**config.mk**
```make
export PLATFORM = ihp-sg13g2
export DESIGN_NAME = stream_channel_buffer_flat
export DESIGN_NICKNAME = d
export VERILOG_FILES = /design/src/rtl/stream_buf_pkg.sv /design/src/rtl/stream_channel_buffer_if.sv /design/src/rtl/stream_channel_buffer_rr_arbiter.sv /design/src/rtl/stream_channel_buffer.sv /design/src/flat_wrapper.sv
export SDC_FILE = /design/constraint.sdc
export NUM_CORES = 1
export LEC_CHECK = 0
export BUFFER_PORTS_ARGS = -buffer_cell sg13g2_buf_4
export CAP_MARGIN = 0
export CORE_MARGIN = 24
export CORE_UTILIZATION = 50
export CTS_BUF_LIST = sg13g2_buf_8 sg13g2_buf_16
export DETAILED_ROUTE_END_ITERATION = 6
export GPL_ROUTABILITY_DRIVEN = 0
export PLACE_DENSITY = 0.8
export SLEW_MARGIN = 0
export SYNTH_ARGS = -nofsm -noshare
export SYNTH_HDL_FRONTEND = slang
export SYNTH_SLANG_ARGS = --single-unit
```
**constraint.sdc**
```tcl
create_clock -name clk -period 3.71 [get_ports clk]
set_clock_uncertainty 0.1 [all_clocks]
set_input_delay 0.742 -clock clk [delete_from_list [all_inputs] [get_ports clk]]
set_output_delay 0.742 -clock clk [all_outputs]
set_load 0.01 [all_outputs]
```
**src/rtl/stream_buf_pkg.sv**
```systemverilog
// Shared state encoding, default parameters and index-width helper for the
// stream channel buffer.
package stream_buf_pkg;

    typedef enum logic [1:0] {
        IDLE   = 2'd0,
        ACTIVE = 2'd1,
        DRAIN  = 2'd2
    } state_t;

    localparam int unsigned DEF_WIDTH     = 32;
    localparam int unsigned DEF_DEPTH     = 8;
    localparam int unsigned DEF_CHANNELS  = 4;
    localparam int unsigned DEF_BURST_LEN = 4;

    // Index width that never collapses to zero bits for a single-entry range.
    function automatic int unsigned idx_w(input int unsigned n);
        return (n > 1) ? $clog2(n) : 1;
    endfunction

endpackage

```
**src/rtl/stream_channel_buffer_if.sv**
```systemverilog
// Multi-channel input stream plus single output stream; slave is the buffer side.
interface stream_channel_buffer_if
    import stream_buf_pkg::*;
#(
    parameter int unsigned WIDTH    = DEF_WIDTH,
    parameter int unsigned CHANNELS = DEF_CHANNELS
);
    localparam int unsigned CHAN_W = idx_w(CHANNELS);

    logic [CHANNELS-1:0]       in_valid;
    logic [CHANNELS*WIDTH-1:0] in_data;
    logic [CHANNELS-1:0]       in_ready;
    logic                      out_valid;
    logic [WIDTH-1:0]          out_data;
    logic [CHAN_W-1:0]         out_chan;
    logic                      out_ready;

    modport master (
        output in_valid, in_data, out_ready,
        input  in_ready, out_valid, out_data, out_chan
    );

    modport slave (
        input  in_valid, in_data, out_ready,
        output in_ready, out_valid, out_data, out_chan
    );

endinterface

```
**src/rtl/stream_channel_buffer_rr_arbiter.sv**
```systemverilog
// Round-robin grant: lowest-index requester at or after ptr, wrapping modulo CHANNELS.
module rr_arbiter
    import stream_buf_pkg::*;
#(
    parameter int unsigned CHANNELS = DEF_CHANNELS,
    localparam int unsigned PTR_W   = idx_w(CHANNELS)
) (
    input  logic [CHANNELS-1:0] req,
    input  logic [PTR_W-1:0]    ptr,
    output logic [CHANNELS-1:0] gnt
);

    logic             found;
    logic [PTR_W-1:0] idx;

    always_comb begin
        gnt   = '0;
        found = 1'b0;
        idx   = '0;
        for (int unsigned i = 0; i < CHANNELS; i++) begin
            idx = PTR_W'((32'(ptr) + i) % CHANNELS);
            if (!found && req[idx]) begin
                gnt[idx] = 1'b1;
                found    = 1'b1;
            end
        end
    end

endmodule

```
**src/rtl/stream_channel_buffer.sv**
```systemverilog
// Round-robin multi-channel collector into a first-word fall-through FIFO with
// IDLE/ACTIVE/DRAIN control and a done pulse every BURST_LEN pops.
module stream_channel_buffer
    import stream_buf_pkg::*;
#(
    parameter int unsigned WIDTH     = DEF_WIDTH,
    parameter int unsigned DEPTH     = DEF_DEPTH,
    parameter int unsigned CHANNELS  = DEF_CHANNELS,
    parameter int unsigned BURST_LEN = DEF_BURST_LEN,
    localparam int unsigned CNT_W    = $clog2(DEPTH + 1)
) (
    input  logic                    clk,
    input  logic                    reset_n,
    input  logic                    enable,
    input  logic                    clear,
    stream_channel_buffer_if.slave  bus,
    output logic [CNT_W-1:0]        count,
    output logic                    busy,
    output logic                    done
);

    localparam int unsigned AW     = $clog2(DEPTH);
    localparam int unsigned CHAN_W = idx_w(CHANNELS);
    localparam int unsigned PC_W   = idx_w(BURST_LEN);

    state_t              state, state_next;
    logic [AW-1:0]       wr_ptr, rd_ptr;
    logic [WIDTH-1:0]    data_mem [DEPTH];
    logic [CHAN_W-1:0]   chan_mem [DEPTH];
    logic [CHAN_W-1:0]   rr_ptr, rr_next, grant_idx;
    logic [PC_W-1:0]     pop_cnt;
    logic [CHANNELS-1:0] gnt, in_ready;
    logic [WIDTH-1:0]    push_data;
    logic                full, empty, can_accept, push, pop;

    rr_arbiter #(.CHANNELS(CHANNELS)) u_arb (
        .req (bus.in_valid),
        .ptr (rr_ptr),
        .gnt (gnt)
    );

    always_comb begin
        grant_idx = '0;
        for (int unsigned c = 0; c < CHANNELS; c++) begin
            if (gnt[c]) grant_idx = CHAN_W'(c);
        end
    end

    // Full is judged on the registered count, so a same-cycle pop never opens a slot.
    assign full       = (count == CNT_W'(DEPTH));
    assign empty      = (count == '0);
    assign can_accept = (state == ACTIVE) && enable && !full && !clear;
    assign in_ready   = can_accept ? gnt : '0;
    assign push       = |(bus.in_valid & in_ready);
    assign pop        = !empty && bus.out_ready && !clear;
    assign push_data  = bus.in_data[grant_idx*WIDTH +: WIDTH];
    assign rr_next    = (grant_idx == CHAN_W'(CHANNELS - 1)) ? '0 : grant_idx + CHAN_W'(1);

    assign bus.in_ready  = in_ready;
    assign bus.out_valid = !empty;
    assign bus.out_data  = data_mem[rd_ptr];
    assign bus.out_chan  = chan_mem[rd_ptr];
    assign busy          = (state != IDLE);

    always_comb begin
        state_next = state;
        if (clear) begin
            state_next = IDLE;
        end else begin
            unique case (state)
                IDLE:    if (enable) state_next = ACTIVE;
                ACTIVE:  if (!enable) state_next = empty ? IDLE : DRAIN;
                DRAIN:   if (enable) state_next = ACTIVE;
                         else if (empty) state_next = IDLE;
                default: state_next = IDLE;
            endcase
        end
    end

    always_ff @(posedge clk or negedge reset_n) begin
        if (!reset_n) state <= IDLE;
        else          state <= state_next;
    end

    always_ff @(posedge clk or negedge reset_n) begin
        if (!reset_n) begin
            count   <= '0;
            wr_ptr  <= '0;
            rd_ptr  <= '0;
            rr_ptr  <= '0;
            pop_cnt <= '0;
            done    <= 1'b0;
        end else if (clear) begin
            count   <= '0;
            wr_ptr  <= '0;
            rd_ptr  <= '0;
            rr_ptr  <= '0;
            pop_cnt <= '0;
            done    <= 1'b0;
        end else begin
            if (push) begin
                wr_ptr <= wr_ptr + AW'(1);
                rr_ptr <= rr_next;
            end
            if (pop) rd_ptr <= rd_ptr + AW'(1);

            unique case ({push, pop})
                2'b10:   count <= count + CNT_W'(1);
                2'b01:   count <= count - CNT_W'(1);
                default: count <= count;
            endcase

            done <= 1'b0;
            if (pop) begin
                if (pop_cnt == PC_W'(BURST_LEN - 1)) begin
                    pop_cnt <= '0;
                    done    <= 1'b1;
                end else begin
                    pop_cnt <= pop_cnt + PC_W'(1);
                end
            end
        end
    end

    always_ff @(posedge clk) begin
        if (push) begin
            data_mem[wr_ptr] <= push_data;
            chan_mem[wr_ptr] <= grant_idx;
        end
    end

endmodule

```
**src/flat_wrapper.sv**
```systemverilog
// flat-port wrapper written by rule: the top's interface ports become plain ports
module stream_channel_buffer_flat import stream_buf_pkg::*;
#(
    parameter int unsigned WIDTH     = DEF_WIDTH,
    parameter int unsigned DEPTH     = DEF_DEPTH,
    parameter int unsigned CHANNELS  = DEF_CHANNELS,
    parameter int unsigned BURST_LEN = DEF_BURST_LEN,
    localparam int unsigned CNT_W    = $clog2(DEPTH + 1)
)
  (clk, reset_n, enable, clear, count, busy, done, bus_in_valid, bus_in_data, bus_out_ready, bus_in_ready, bus_out_valid, bus_out_data, bus_out_chan);
  stream_channel_buffer_if #(.WIDTH(WIDTH), .CHANNELS(CHANNELS)) bus_i ();
  input  logic clk;
  input  logic reset_n;
  input  logic enable;
  input  logic clear;
  output logic [CNT_W-1:0] count;
  output logic busy;
  output logic done;
  input wire logic [$bits(bus_i.in_valid)-1:0] bus_in_valid;
  input wire logic [$bits(bus_i.in_data)-1:0] bus_in_data;
  input wire logic [$bits(bus_i.out_ready)-1:0] bus_out_ready;
  output wire logic [$bits(bus_i.in_ready)-1:0] bus_in_ready;
  output wire logic [$bits(bus_i.out_valid)-1:0] bus_out_valid;
  output wire logic [$bits(bus_i.out_data)-1:0] bus_out_data;
  output wire logic [$bits(bus_i.out_chan)-1:0] bus_out_chan;
  assign bus_i.in_valid = bus_in_valid;
  assign bus_i.in_data = bus_in_data;
  assign bus_i.out_ready = bus_out_ready;
  assign bus_in_ready = bus_i.in_ready;
  assign bus_out_valid = bus_i.out_valid;
  assign bus_out_data = bus_i.out_data;
  assign bus_out_chan = bus_i.out_chan;
  stream_channel_buffer #(.WIDTH(WIDTH), .DEPTH(DEPTH), .CHANNELS(CHANNELS), .BURST_LEN(BURST_LEN)) u_core (.clk(clk), .reset_n(reset_n), .enable(enable), .clear(clear), .bus(bus_i), .count(count), .busy(busy), .done(done));
endmodule
```
Word-level counts from Yosys, hierarchy flattened --
Memory sizes are Yosys's and may differ from the RTL's. Cells that the tools add are included.
Storage, ports and cells: memories 2, register bits 17, output and inout bits 45, memory bits (writable) 272
Memories:
- u_core.data_mem | words 8, width 32, read ports 1, clocked after Yosys merged registers in 0, wr ports 1, line stream_channel_buffer.sv:28 | logic [WIDTH-1:0] data_mem [DEPTH];
- u_core.chan_mem | words 8, width 2, read ports 1, clocked after Yosys merged registers in 0, wr ports 1, line stream_channel_buffer.sv:29 | logic [CHAN_W-1:0] chan_mem [DEPTH];
Operators by class: reductions and logical operators 26, equal/unequal tests 10, bitwise logic cells 4, shift operators 1, muxes and demuxes 51, $add $sub $neg 9, magnitude comparators 8
Operator list (number):
- 128-bit by 8-bit variable part select with 32-bit output | 1
- 2-bit 2-to-1 mux | 14
- 4-bit 2-to-1 mux | 6
- 1-bit 2-to-1 mux | 17
- 1-bit logical AND | 12
- 2-bit by 3-bit less-than comparator with 1-bit output, second input constant | 4
- 3-bit 2-to-1 mux | 4
- 4-bit bitwise OR | 3
- 1-bit binary-select mux with 2-bit select | 4
- 1-bit demux with 2-bit select | 4
- 2-bit == test, second input constant | 4
- 2-bit by 1-bit greater-or-equal comparator with 1-bit output, second input constant | 4
- 4-bit one-hot mux with 2 select lines | 1
- 2-bit by 1-bit adder with 2-bit output, second input constant | 3
- 3-bit by 1-bit adder with 3-bit output, second input constant | 2
- 1-bit zero test | 6
- 3-bit != test, second input constant | 2
- 2-bit one-hot mux with 3 select lines | 1
- 2-bit nonzero test | 3
- 2-bit adder, second input constant | 2
- 4-bit by 1-bit adder with 4-bit output, second input constant | 1
- 4-bit AND | 1
- 2-bit by 1-bit == test with 1-bit output, second input constant | 2
- 4-bit == test, second input constant | 1
- 7 further kinds | 7

Longest topological paths before layout --
Gate-level depths: netlist of run 1.
word-level depth 19, gate-level depth with buffers 10, mapped depth without buffers 5

By module --
A second synthesis of run 1 with hierarchy kept.
Unflattened totals: cells, all modules 1334, area total of the unflattened synthesis 25918.6 um2
By module, submodules not included:
- stream_channel_buffer | area each 25728.1 um2, instances 1, cells an instance 1313
- rr_arbiter | area each 190.5 um2, instances 1, cells an instance 21

Worst setup path after synthesis of run 1 --
No wires, ideal clock.
path type input-to-output, start point input port bus_in_valid[3], end point output port bus_in_ready[1], cell stages on the path 6, data required time 2868 ps, buffers on the path 3, arrival time 1440 ps, path slack 1428 ps, cell sequence buf_4 -> or2_1 -> a221oi_1 -> buf_2 -> buf_4 -> nor2b_1
Between the ends: cells in the longest elaborated chain, start to end 13, elaborated cells on any way between the ends 25
Ends and longest elaborated chain:
- start: declaration | line flat_wrapper.sv:19 | input wire logic [$bits(bus_i.in_valid)-1:0] bus_in_valid;
- 1-bit binary-select mux with 2-bit select | line stream_channel_buffer_rr_arbiter.sv:22 | if (!found && req[idx]) begin
- 1-bit 2-to-1 mux (implied by the code) | line stream_channel_buffer_rr_arbiter.sv:22
- 1-bit 2-to-1 mux | line stream_channel_buffer_rr_arbiter.sv:22
- 1-bit zero test | line stream_channel_buffer_rr_arbiter.sv:22
- 1-bit logical AND | line stream_channel_buffer_rr_arbiter.sv:22
- 1-bit 2-to-1 mux | line stream_channel_buffer_rr_arbiter.sv:22
- 1-bit zero test | line stream_channel_buffer_rr_arbiter.sv:22
- 1-bit logical AND | line stream_channel_buffer_rr_arbiter.sv:22
- 1-bit 2-to-1 mux | line stream_channel_buffer_rr_arbiter.sv:22
- 1-bit zero test | line stream_channel_buffer_rr_arbiter.sv:22
- 1-bit logical AND | line stream_channel_buffer_rr_arbiter.sv:22
- 4-bit 2-to-1 mux * | line stream_channel_buffer_rr_arbiter.sv:22
- 4-bit 2-to-1 mux * | line stream_channel_buffer.sv:53 | assign in_ready = can_accept ? gnt : '0;
- end: declaration | line flat_wrapper.sv:22 | output wire logic [$bits(bus_i.in_ready)-1:0] bus_in_ready;
Mark *: on every way between the ends. The rest lies on a longest branch, timed or not. The select of a mux whose other input is x is not followed.

Final worst setup path of run 1 --
start point register u_core.rd_ptr[2], end point output port bus_out_data[3]
Between the ends: cells in the longest elaborated chain, start to end 1
Ends and longest elaborated chain:
- start: declaration | line stream_channel_buffer.sv:27 | logic [AW-1:0] wr_ptr, rd_ptr;
- start signal: assignment | line stream_channel_buffer.sv:105 | if (pop) rd_ptr <= rd_ptr + AW'(1);
- memory read 8 x 32 bit
- end: declaration | line flat_wrapper.sv:24 | output wire logic [$bits(bus_i.out_data)-1:0] bus_out_data;
No other way between the ends.

==> results of run 1 <==
## worst max path at each step
stage | endpoint | cells after the start | from | slack, ns
finish | bus_out_data[3] | 6 | u_core.rd_ptr[2]$_DFFE_PN0P_ | 0.91
global route | bus_out_data[3] | 6 | u_core.rd_ptr[2]$_DFFE_PN0P_ | 0.76
CTS | bus_out_data[3] | 6 | u_core.rd_ptr[2]$_DFFE_PN0P_ | 0.84
detailed placement | u_core.data_mem[0][14]$_DFFE_PP_ | 9 | bus_in_valid[0] | 0.82
global placement | u_core.data_mem[6][18]$_DFFE_PP_ | 10 | clear | 0.86
floorplan | bus_in_ready[1] | 6 | bus_in_valid[3] | 1.43
## cell type report
type | instances | area share, %
flip-flops and latches | 289 | 39.2
multi-input cells | 923 | 34.6
repair buffers | 353 | 10.9
clock buffers | 50 | 5.74
tie cells | 272 | 5.47
inverters | 263 | 3.97
diodes | 4 | 0.0603
clock inverters | 1 | 0.0151
## kinds of logic after synthesis
| kind of cell | share of synthesized area [%] |
|---|---|
| xor gates and xnor gates | 0.509 |
| other | 0.0231 |
| muxes | 12.4 |
| AOI/OAI and AO/OA | 10.2 |
| and+or+nand+nor | 16.7 |
| buffers and inverters | 15.0 |
| DFF | 45.1 |
## report_power, final
part           switching [uW]  internal [uW]
Combinational             658            751
Clock                     942           1780
Sequential               71.7           4130
Total                    1670           6660
## per-stage QoR
stage	power (uW)	area (um^2)	std cells	worst slack [ns]
after floorplan	5180	33400	1984	1.43
after global placement	5600	34000	2100	0.863
after detailed placement	5640	34000	2100	0.817
after CTS	8350	36100	2151	0.838
after global routing	8580	36100	2155	0.756
final	8330	36100	2155	0.908
## layer usage
layer,track usage (%),vias to the layer above
Metal5,0,-
Metal4,0.129,2
Metal3,14.2,379
Metal2,25.0,6418
Metal1,-,6856
## Yosys cell counts (all sizes together)
cell type	number
a21o	4
a21oi	12
a221oi	6
a22oi	256
and2	35
and3	2
buf	237
dfrbpq	289
inv	263
mux2	72
mux4	68
nand2	23
nand2b	6
nand3	4
nand3b	65
nand4	7
nor2	14
nor2b	40
nor3	264
nor4	4
o21ai	21
or2	4
or3	2
or4	3
tiehi	1
xnor2	5
xor2	6
## state kept, by name, summed over array words and instances (netlist names)
register	cells
u_core.chan_mem	16
u_core.count	4
u_core.data_mem	256
u_core.done	1
u_core.pop_cnt	2
u_core.rd_ptr	3
u_core.rr_ptr	2
u_core.state	2
u_core.wr_ptr	3
## worst max-delay path: cells and delay by family (launching register included)
kind | cells | cell delay, ns
buf+inv | 4 | 0.86
mux | 2 | 0.45
flops | 1 | 0.34
==> results_dict.tcl, run 1 <==
set metrics [dict create \
    status "complete, but fails checks" \
    violations "max-fanout violations" \
    clockRootBuffer "buf_8" \
    crit_type "reg -> out" \
    drive_above_1_share_pct 15.9 \
    top_layer "Metal5" \
    grt_max_degree 9 \
    synth_top_area_share_pct 45.1 \
    area_growth_pct 15.0 \
    period_needed_ns 2.80 \
    power.leakage_uw 1.83 \
    reg2regPathDepth 9 \
    routedWlPerCell_um 30.8 \
    grt_pass1_vias 14200 \
    ant_nets 0 \
    power_density_mw_per_mm2 231 \
    cp_slowest_stage_delay_ns 0.34 \
    synth_area_per_cell_um2 18.3 \
    drv_fanout 1 \
    synthTopCellsByArea "dfrbpq_1 45%, a22oi_1 8.9%, mux4_1 8.3%" \
    hp-class "reg -> reg" \
    syn_inst 1713 \
    nWellTaps 0 \
    hold_viol 0 \
    worstMarginPinSlew_ns 0.886 \
    ys_warn_count 1 \
    clkLatencyLatePin_ns 0.31 \
    post-route-period-util_pct 75.5 \
    cp-start-kind "flip-flop" \
    grt_overflow 0 \
    hold_buffers 0 \
    regArea_mm2 0.0142 \
    ys_ff_latch 289 \
    final_cell_mix "289 x dfrbpq_1, 272 x tiehi, 264 x inv_1" \
    path_cells "buf_2 > buf_1 > buf_1 > mux4_1 > mux2_1 > buf_4" \
    peakVddDrop_v 0.00421 \
    coreArea_mm2 0.0614 \
    fin_util_pct 58.8 \
    metal2Wirelength_um 36700 \
    ctsResizeCount 0 \
    wl_um 66300 \
    synth.largest_area_cell "dfrbpq_1" \
    max_freq_mhz 357 \
    via_per_inst 6.34 \
    r2r_end "u_core.data_mem[6][22]$_DFFE_PP_" \
    layout_commonest_cell "dfrbpq_1" \
    whs_ns 0.197 \
    end_kind "primary output" \
    first_pass_iters 5 \
    cp_max_fo 8 \
    cts_tree "done" \
    critical_path_required_ns 2.87 \
    antenna_found_initial 1 \
    port_buffers 181 \
    design.die.area_mm2 0.0891 \
    drt_iter0_drc 790 \
    r2r_setup_slack_ns 1.44 \
    rsz0062_at_grt "false" \
    multiInputGateArea_mm2 0.0125 \
    start_util_pct 51.1 \
    clkTransAtPathRegs_ns 0.03 \
    num_vias 13700 \
    grt_pass1_wl_um 102000 \
    synth_area_mm2 0.0314 \
    cts_buffers 46 \
    min-delay-start "u_core.data_mem[6][18]$_DFFE_PP_" \
    cts_num_sinks 289 \
    setup_tns_ns 0 \
    cts_setup_buffers 0 \
    die_x_um 299 \
    synth_seq_area_share_pct 45.1 \
    cpMostUsedCell "buf_1" \
    setup-violations-final 0 \
    track_usage_pct 9.56 \
    wl_metal4_um 2150 \
    metal3_length_um 27400 \
    worst_path_max_delay_cell "dfrbpq_1" \
    arrival_ns 1.96 \
    synth.distinct_cells 33 \
    drv_cap 0 \
    die_y_um 299 \
    relSlewSlack_pct 64.7 \
    r2r-start "u_core.state[1]$_DFFE_PN0P_" \
    cts_buffer_depth 3 \
    dp_hpwl_um 51200 \
    fin_nets 2285 \
    io_pins 182 \
    drc 0 \
    n_fill_cell 3100 \
    rows 65 \
    drv_slew 0 \
    holdPathStages 2 \
    cts_max_level 3 \
    min_to "u_core.data_mem[6][18]$_DFFE_PP_" \
]
Note: power is estimated with default switching activity, not from simulation.
==> inputs of run 2 (changes only) <==
--- a/config.mk
+++ b/config.mk
@@ -5,6 +5,7 @@
 export SDC_FILE = /design/constraint.sdc
 export NUM_CORES = 1
 export LEC_CHECK = 0
+export ABC_AREA = 1
 export BUFFER_PORTS_ARGS = -buffer_cell sg13g2_buf_4
 export CAP_MARGIN = 0
 export CORE_MARGIN = 24
==> constraint.sdc (replaced) <==
create_clock -name clk -period 2.7 [get_ports clk]
set_clock_uncertainty 0.1 [all_clocks]
set_input_delay 0.54 -clock clk [delete_from_list [all_inputs] [get_ports clk]]
set_output_delay 0.54 -clock clk [all_outputs]
set_load 0.01 [all_outputs]
==> run 2 against run 1 <==
  * The run now ends clean
  * Combinational power rose to 3.4 times the previous value
  * Non-clock buffer count increased by 64
  * Via count is 2.2% higher
  * Synthesized area decreased by 9.8%
  * Critical path depth up 3
  * Global-route usage up 0.45 points
  * Total power grew 78%
  * Cell count is 12% higher
  * First-iteration DRC count is 32% higher
  * Final area shrank 3.1%
  * Register-to-register slack got worse by 1.2 ns
  * Count of clock-buffer cells in the layout unchanged
  * Largest power group unchanged
==> results_dict.tcl, run 2 <==
set metrics [dict create \
    fin_util_pct 62.9 \
    reg2regPathDepth 19 \
    synth_seq_area_share_pct 50.0 \
    crit_type "reg -> out" \
    wl_um 62500 \
    rows 62 \
    cts_num_sinks 289 \
    ant_nets 0 \
    regMostFlops "u_core.data_mem" \
    grt_pass1_wl_um 96400 \
    hold_viol 0 \
    setup_tns_ns 0 \
    r2r-start "u_core.rr_ptr[0]$_DFFE_PN0P_" \
    metal3_length_um 24400 \
    max_freq_mhz 396 \
    synth-main-ff-cell "dfrbpq_1" \
    worstMarginPinSlew_ns 0.419 \
    synth_top_area_share_pct 50.0 \
    status "complete, no violations" \
    ys_ff_latch 289 \
    clockRootBuffer "buf_8" \
    top_regs "u_core.data_mem: 256 flops, u_core.chan_mem: 16 flops, u_core.count: 4 flops" \
    end_kind "primary output" \
    io_pins 182 \
    clkLatencyLatePin_ns 0.30 \
    dp_hpwl_um 48800 \
    antenna_found_initial 0 \
    final_cell_mix "326 x nand2_1, 289 x dfrbpq_1, 286 x o21ai_1" \
    cts_max_level 3 \
    critical_path_required_ns 2.06 \
    grt_pass1_vias 13800 \
    power.leakage_uw 1.52 \
    cts_buffer_depth 3 \
    fin_nets 2546 \
    area_growth_pct 23.7 \
    die_x_um 286 \
    largest_reg_flops 256 \
    start_util_pct 50.8 \
    dp_slack_ns 0.0637 \
    first_pass_iters 6 \
    synth_area_mm2 0.0283 \
    hp-class "reg -> reg" \
    holdPathStages 2 \
    drv_fanout 0 \
    grt_max_degree 9 \
    design.die.area_mm2 0.0818 \
    period_needed_ns 2.52 \
    synth.largest_area_cell "dfrbpq_1" \
    synth_most_common_cell "nand2_1" \
    num_vias 14000 \
    peakVddDrop_v 0.0102 \
    post-route-period-util_pct 93.5 \
    layout_setup_ws_ns 0.176 \
    drv_slew 0 \
    cts_tree "done" \
    metal2Wirelength_um 34900 \
    crit_end "bus_out_data[10]" \
    cp-start-kind "flip-flop" \
    power_density_mw_per_mm2 423 \
    dpl_cell_area_mm2 0.0329 \
    die_y_um 286 \
    drive_above_1_share_pct 13.2 \
    coreArea_mm2 0.0557 \
    synth_area_per_cell_um2 15.5 \
    synth.distinct_cells 28 \
    syn_inst 1829 \
    drc 0 \
    ys_top_cells_by_count "326 x nand2_1, 289 x dfrbpq_1, 286 x o21ai_1" \
    via_per_inst 5.78 \
    ys_warn_count 1 \
    worstSetupStartpoint "u_core.rd_ptr[0]$_DFFE_PN0P_" \
    drt_iter0_drc 1042 \
    design_area_mm2 0.0350 \
    cp_max_fo 8 \
    clkTransAtPathRegs_ns 0.03 \
    r2r_setup_slack_ns 0.26 \
    wl_metal4_um 3210 \
    arrival_ns 1.88 \
    setup-violations-final 0 \
    synthTopCellsByArea "dfrbpq_1 50%, o21ai_1 9.2%, nand2_1 8.4%" \
    drv_cap 0 \
    rsz0062_at_grt "false" \
    nWellTaps 0 \
    port_buffers 181 \
    r2r_end "u_core.data_mem[0][4]$_DFFE_PP_" \
    antenna_cells 0 \
    grt_overflow 0 \
    track_usage_pct 10.0 \
    relSlewSlack_pct 83.3 \
    cts_buffers 46 \
    layout_commonest_cell "nand2_1" \
    routedWlPerCell_um 25.9 \
]
run 2: changes by cell type in the layout (fill, tap and decap cells not counted), sizes merged, moves of 68 or more:
cell / change
nand2: +311
mux4: -68
nor3: -253
a22oi: -219
nor2: +71
o21ai: +265
a21oi: +154
run 2: worst min-delay path by stage:
stage | from | end | slack, ns
floorplan | u_core.pop_cnt[0]$_DFFE_PN0P_ | u_core.done$_DFF_PN0_ | 0.17
global placement | u_core.pop_cnt[0]$_DFFE_PN0P_ | u_core.done$_DFF_PN0_ | 0.19
detailed placement | u_core.data_mem[6][22]$_DFFE_PP_ | u_core.data_mem[6][22]$_DFFE_PP_ | 0.19
CTS | u_core.data_mem[6][2]$_DFFE_PP_ | u_core.data_mem[6][2]$_DFFE_PP_ | 0.20
global route | u_core.data_mem[6][11]$_DFFE_PP_ | u_core.data_mem[6][11]$_DFFE_PP_ | 0.21
finish | u_core.data_mem[5][18]$_DFFE_PP_ | u_core.data_mem[5][18]$_DFFE_PP_ | 0.20
run 2: timing repair:
item | CTS | global route
setup endpoints to repair | 0 | 8
setup buffers | 0 | 1
gates resized for setup | 0 | 2
hold buffers | 0 | 0
run 2: area by class of cell:
cell class / count / area (um^2)
repair buffers: 417 / 4570
clock inverters: 1 / 5.44
tie cells: 272 / 1970
fillers: 2797 / 20700
multi-input cells: 1182 / 11100
clock buffers: 50 / 2070
flip-flops and latches: 289 / 14200
inverters: 201 / 1120
run 2: per-stage QoR:
stage	power (uW)	instances	hold slack (ns)
after floorplan	9180	2100	0.167
after global placement	11000	2359	0.186
after detailed placement	11100	2360	0.192
after CTS	14900	2411	0.201
after global routing	15600	2412	0.213
final	14800	2412	0.199
run 2: critical path: stages, from the launching register on:
cell	delay [ns]
dfrbpq_1	0.28
buf_1	0.21
buf_1	0.24
buf_1	0.25
a21oi_1	0.12
o21ai_1	0.06
a21oi_1	0.08
nor2b_1	0.08
o21ai_1	0.12
buf_4	0.13
run 2: logic make-up after synthesis:
family / synth area share, %
buf+inv: 10.8
xor+xnor: 0.0513
simple gates: 16.6
compound gates: 16.2
mux: 6.28
other cells: 0.0256
flops: 50.0
run 2: metal layers:
metal	global-route usage, %	part of all wire (%)
Metal3	14.0	39
Metal2	27.0	56
Metal4	0.342	5.1
Metal5	0	0
run 2: report_power, final:
group	internal [uW]	total, uW	switching [uW]
sequential	6200	6330	131
clock	2440	3690	1250
combinational	1750	4800	3050
total	10400	14800	4430
==> inputs of run 3 (changes only) <==
--- a/config.mk
+++ b/config.mk
@@ -8,6 +8,7 @@
 export ABC_AREA = 1
 export BUFFER_PORTS_ARGS = -buffer_cell sg13g2_buf_4
 export CAP_MARGIN = 0
+export CORE_ASPECT_RATIO = 1.2
 export CORE_MARGIN = 24
 export CORE_UTILIZATION = 50
 export CTS_BUF_LIST = sg13g2_buf_8 sg13g2_buf_16
==> run 3 against run 2 <==
  * Register-to-register slack lost 0.05 ns
  * Sequential power hardly changed
  * Total power barely moved
  * Final area is 0.33% lower
  * Critical endpoint is now bus_out_data[6]
==> results_dict.tcl, run 3 (synthesis gave the netlist of run 2 again) <==
set metrics [dict create \
    drv_cap 0 \
    hold_buffers 0 \
    drc 0 \
    critical-path-top-delay-family "buffers and inverters" \
    die_x_um 265 \
    wl_um 61800 \
    grt_max_degree 9 \
    via_per_inst 5.73 \
    num_vias 13700 \
    fin_nets 2534 \
    ant_nets 0 \
    critical_path_required_ns 2.06 \
    cts_tree "done" \
    post-route-period-util_pct 94.1 \
    start_util_pct 50.8 \
    relSlewSlack_pct 83.2 \
    design.die.area_mm2 0.0818 \
    worst_path_max_delay_cell "nor2_1" \
    drv_slew 0 \
    peakVddDrop_v 0.0215 \
    layout_commonest_cell "nand2_1" \
    status "complete, no violations" \
    cts_buffer_depth 3 \
    arrival_ns 1.90 \
    drv_fanout 0 \
    cp_slowest_stage_delay_ns 0.35 \
    path_cells "buf_1 > nor2_1 > inv_2 > buf_1 > o21ai_1 > buf_4" \
    design_area_mm2 0.0349 \
    finalPower_uw 14800 \
    holdPathStages 2 \
    regMostFlops "u_core.data_mem" \
    drt_iter0_drc 780 \
    antenna_cells 0 \
    power_density_mw_per_mm2 425 \
    cts_max_level 3 \
    cts_num_sinks 289 \
    cp-start-kind "flip-flop" \
    power.leakage_uw 1.55 \
    hp-class "reg -> reg" \
    regArea_mm2 0.0142 \
    worstMarginPinSlew_ns 0.421 \
    clkLatencyLatePin_ns 0.31 \
    dpl_cell_area_mm2 0.0328 \
    cts_buffers 46 \
    end_kind "primary output" \
    drive_above_1_share_pct 13.0 \
    grt_pass1_wl_um 94700 \
    track_usage_pct 9.93 \
    max_freq_mhz 394 \
    cpMostUsedCell "buf_1" \
    nWellTaps 0 \
    dp_hpwl_um 47900 \
    largest_reg_flops 256 \
    final_cell_mix "326 x nand2_1, 289 x dfrbpq_1, 286 x o21ai_1" \
    antenna_found_initial 0 \
    grt_overflow 0 \
    multiInputGateArea_mm2 0.0111 \
    reg2regPathDepth 19 \
    top_regs "u_core.data_mem: 256 flops, u_core.chan_mem: 16 flops, u_core.count: 4 flops" \
    worst-path-stages 6 \
    cp_max_fo 8 \
    rsz0062_at_grt "false" \
    first_pass_iters 5 \
    crit_type "reg -> out" \
    crit_buf_inv 4 \
    grt_pass1_vias 13600 \
    port_buffers 181 \
    clockRootBuffer "buf_8" \
    clkTransAtPathRegs_ns 0.03 \
    whs_ns 0.198 \
    die_y_um 309 \
    area_growth_pct 23.3 \
    io_pins 182 \
    n_fill_cell 2777 \
    routedWlPerCell_um 25.7 \
    rows 68 \
    setup-violations-final 0 \
    hold_viol 0 \
    coreArea_mm2 0.0558 \
    period_needed_ns 2.54 \
]
==> run 3: cell types whose count changed in the layout (fill, tap and decap cells not counted) <==
cell    before  now
buf_4      186  182
buf_2       46   41
nor3_1       9    8
buf_1      178  175
inv_2        6    7
nor3_2       2    3
inv_1      194  193
==> run 3: cell type report <==
class,instances,area share (%)
Sequential cell,289,40.6
Multi-Input combinational cell,1182,31.8
Timing Repair Buffer,405,12.8
Clock buffer,50,5.94
Tie cell,272,5.66
Inverter,201,3.22
Clock inverter,1,0.0156
==> run 3: tightest hold or removal path, cell delays in order (launching register included) <==
cell and delay (ns):
dfrbpq_1 0.17, nand2_1 0.05, nor2_1 0.04
==> run 3: through the flow <==
stage               setup WS, ns  utilization (%)  TNS (ns)  std cells
finish                     0.161             62.6         0       2400
global route             0.00144             62.6         0       2400
CTS                       0.0496             62.5         0       2399
detailed placement       -0.0454             58.8   -0.0505       2348
global placement          0.0693             58.8         0       2348
floorplan                  0.582                -         0       2100
==> run 3: worst paths after layout <==
kind / start / end / slack [ns]
max: u_core.rd_ptr[1]$_DFFE_PN0P_ / bus_out_data[6] / 0.16
min: u_core.pop_cnt[0]$_DFFE_PN0P_ / u_core.done$_DFF_PN0_ / 0.20
max reg2reg: u_core.rr_ptr[0]$_DFFE_PN0P_ / u_core.data_mem[0][21]$_DFFE_PP_ / 0.21
min reg2reg: u_core.pop_cnt[0]$_DFFE_PN0P_ / u_core.done$_DFF_PN0_ / 0.20
max in group asynchronous: reset_n / u_core.wr_ptr[0]$_DFFE_PN0P_ / 1.70
min in group asynchronous: reset_n / u_core.state[1]$_DFFE_PN0P_ / 0.35
==> run 3: where the power goes <==
part           internal [uW]  total (uW)  switching [uW]
registers               6200        6330             127
clock network           2440        3700            1260
logic                   1700        4800            3100
==> run 3: what timing repair did <==
| item | in CTS | in global routing |
|---|---|---|
| hold endpoints to repair | 0 | 0 |
| gates resized for setup | 0 | 7 |
| setup endpoints to repair | 0 | 31 |
| setup buffers | 0 | 1 |
==> run 3: metal layers <==
metal | global-route usage (%) | wire length, um | up-vias
Metal5 | 0 | 24 | -
Metal3 | 16.5 | 28800 | 505
Metal4 | 0.407 | 3300 | 3
Metal1 | - | - | 7050
Metal2 | 23.5 | 29600 | 6188
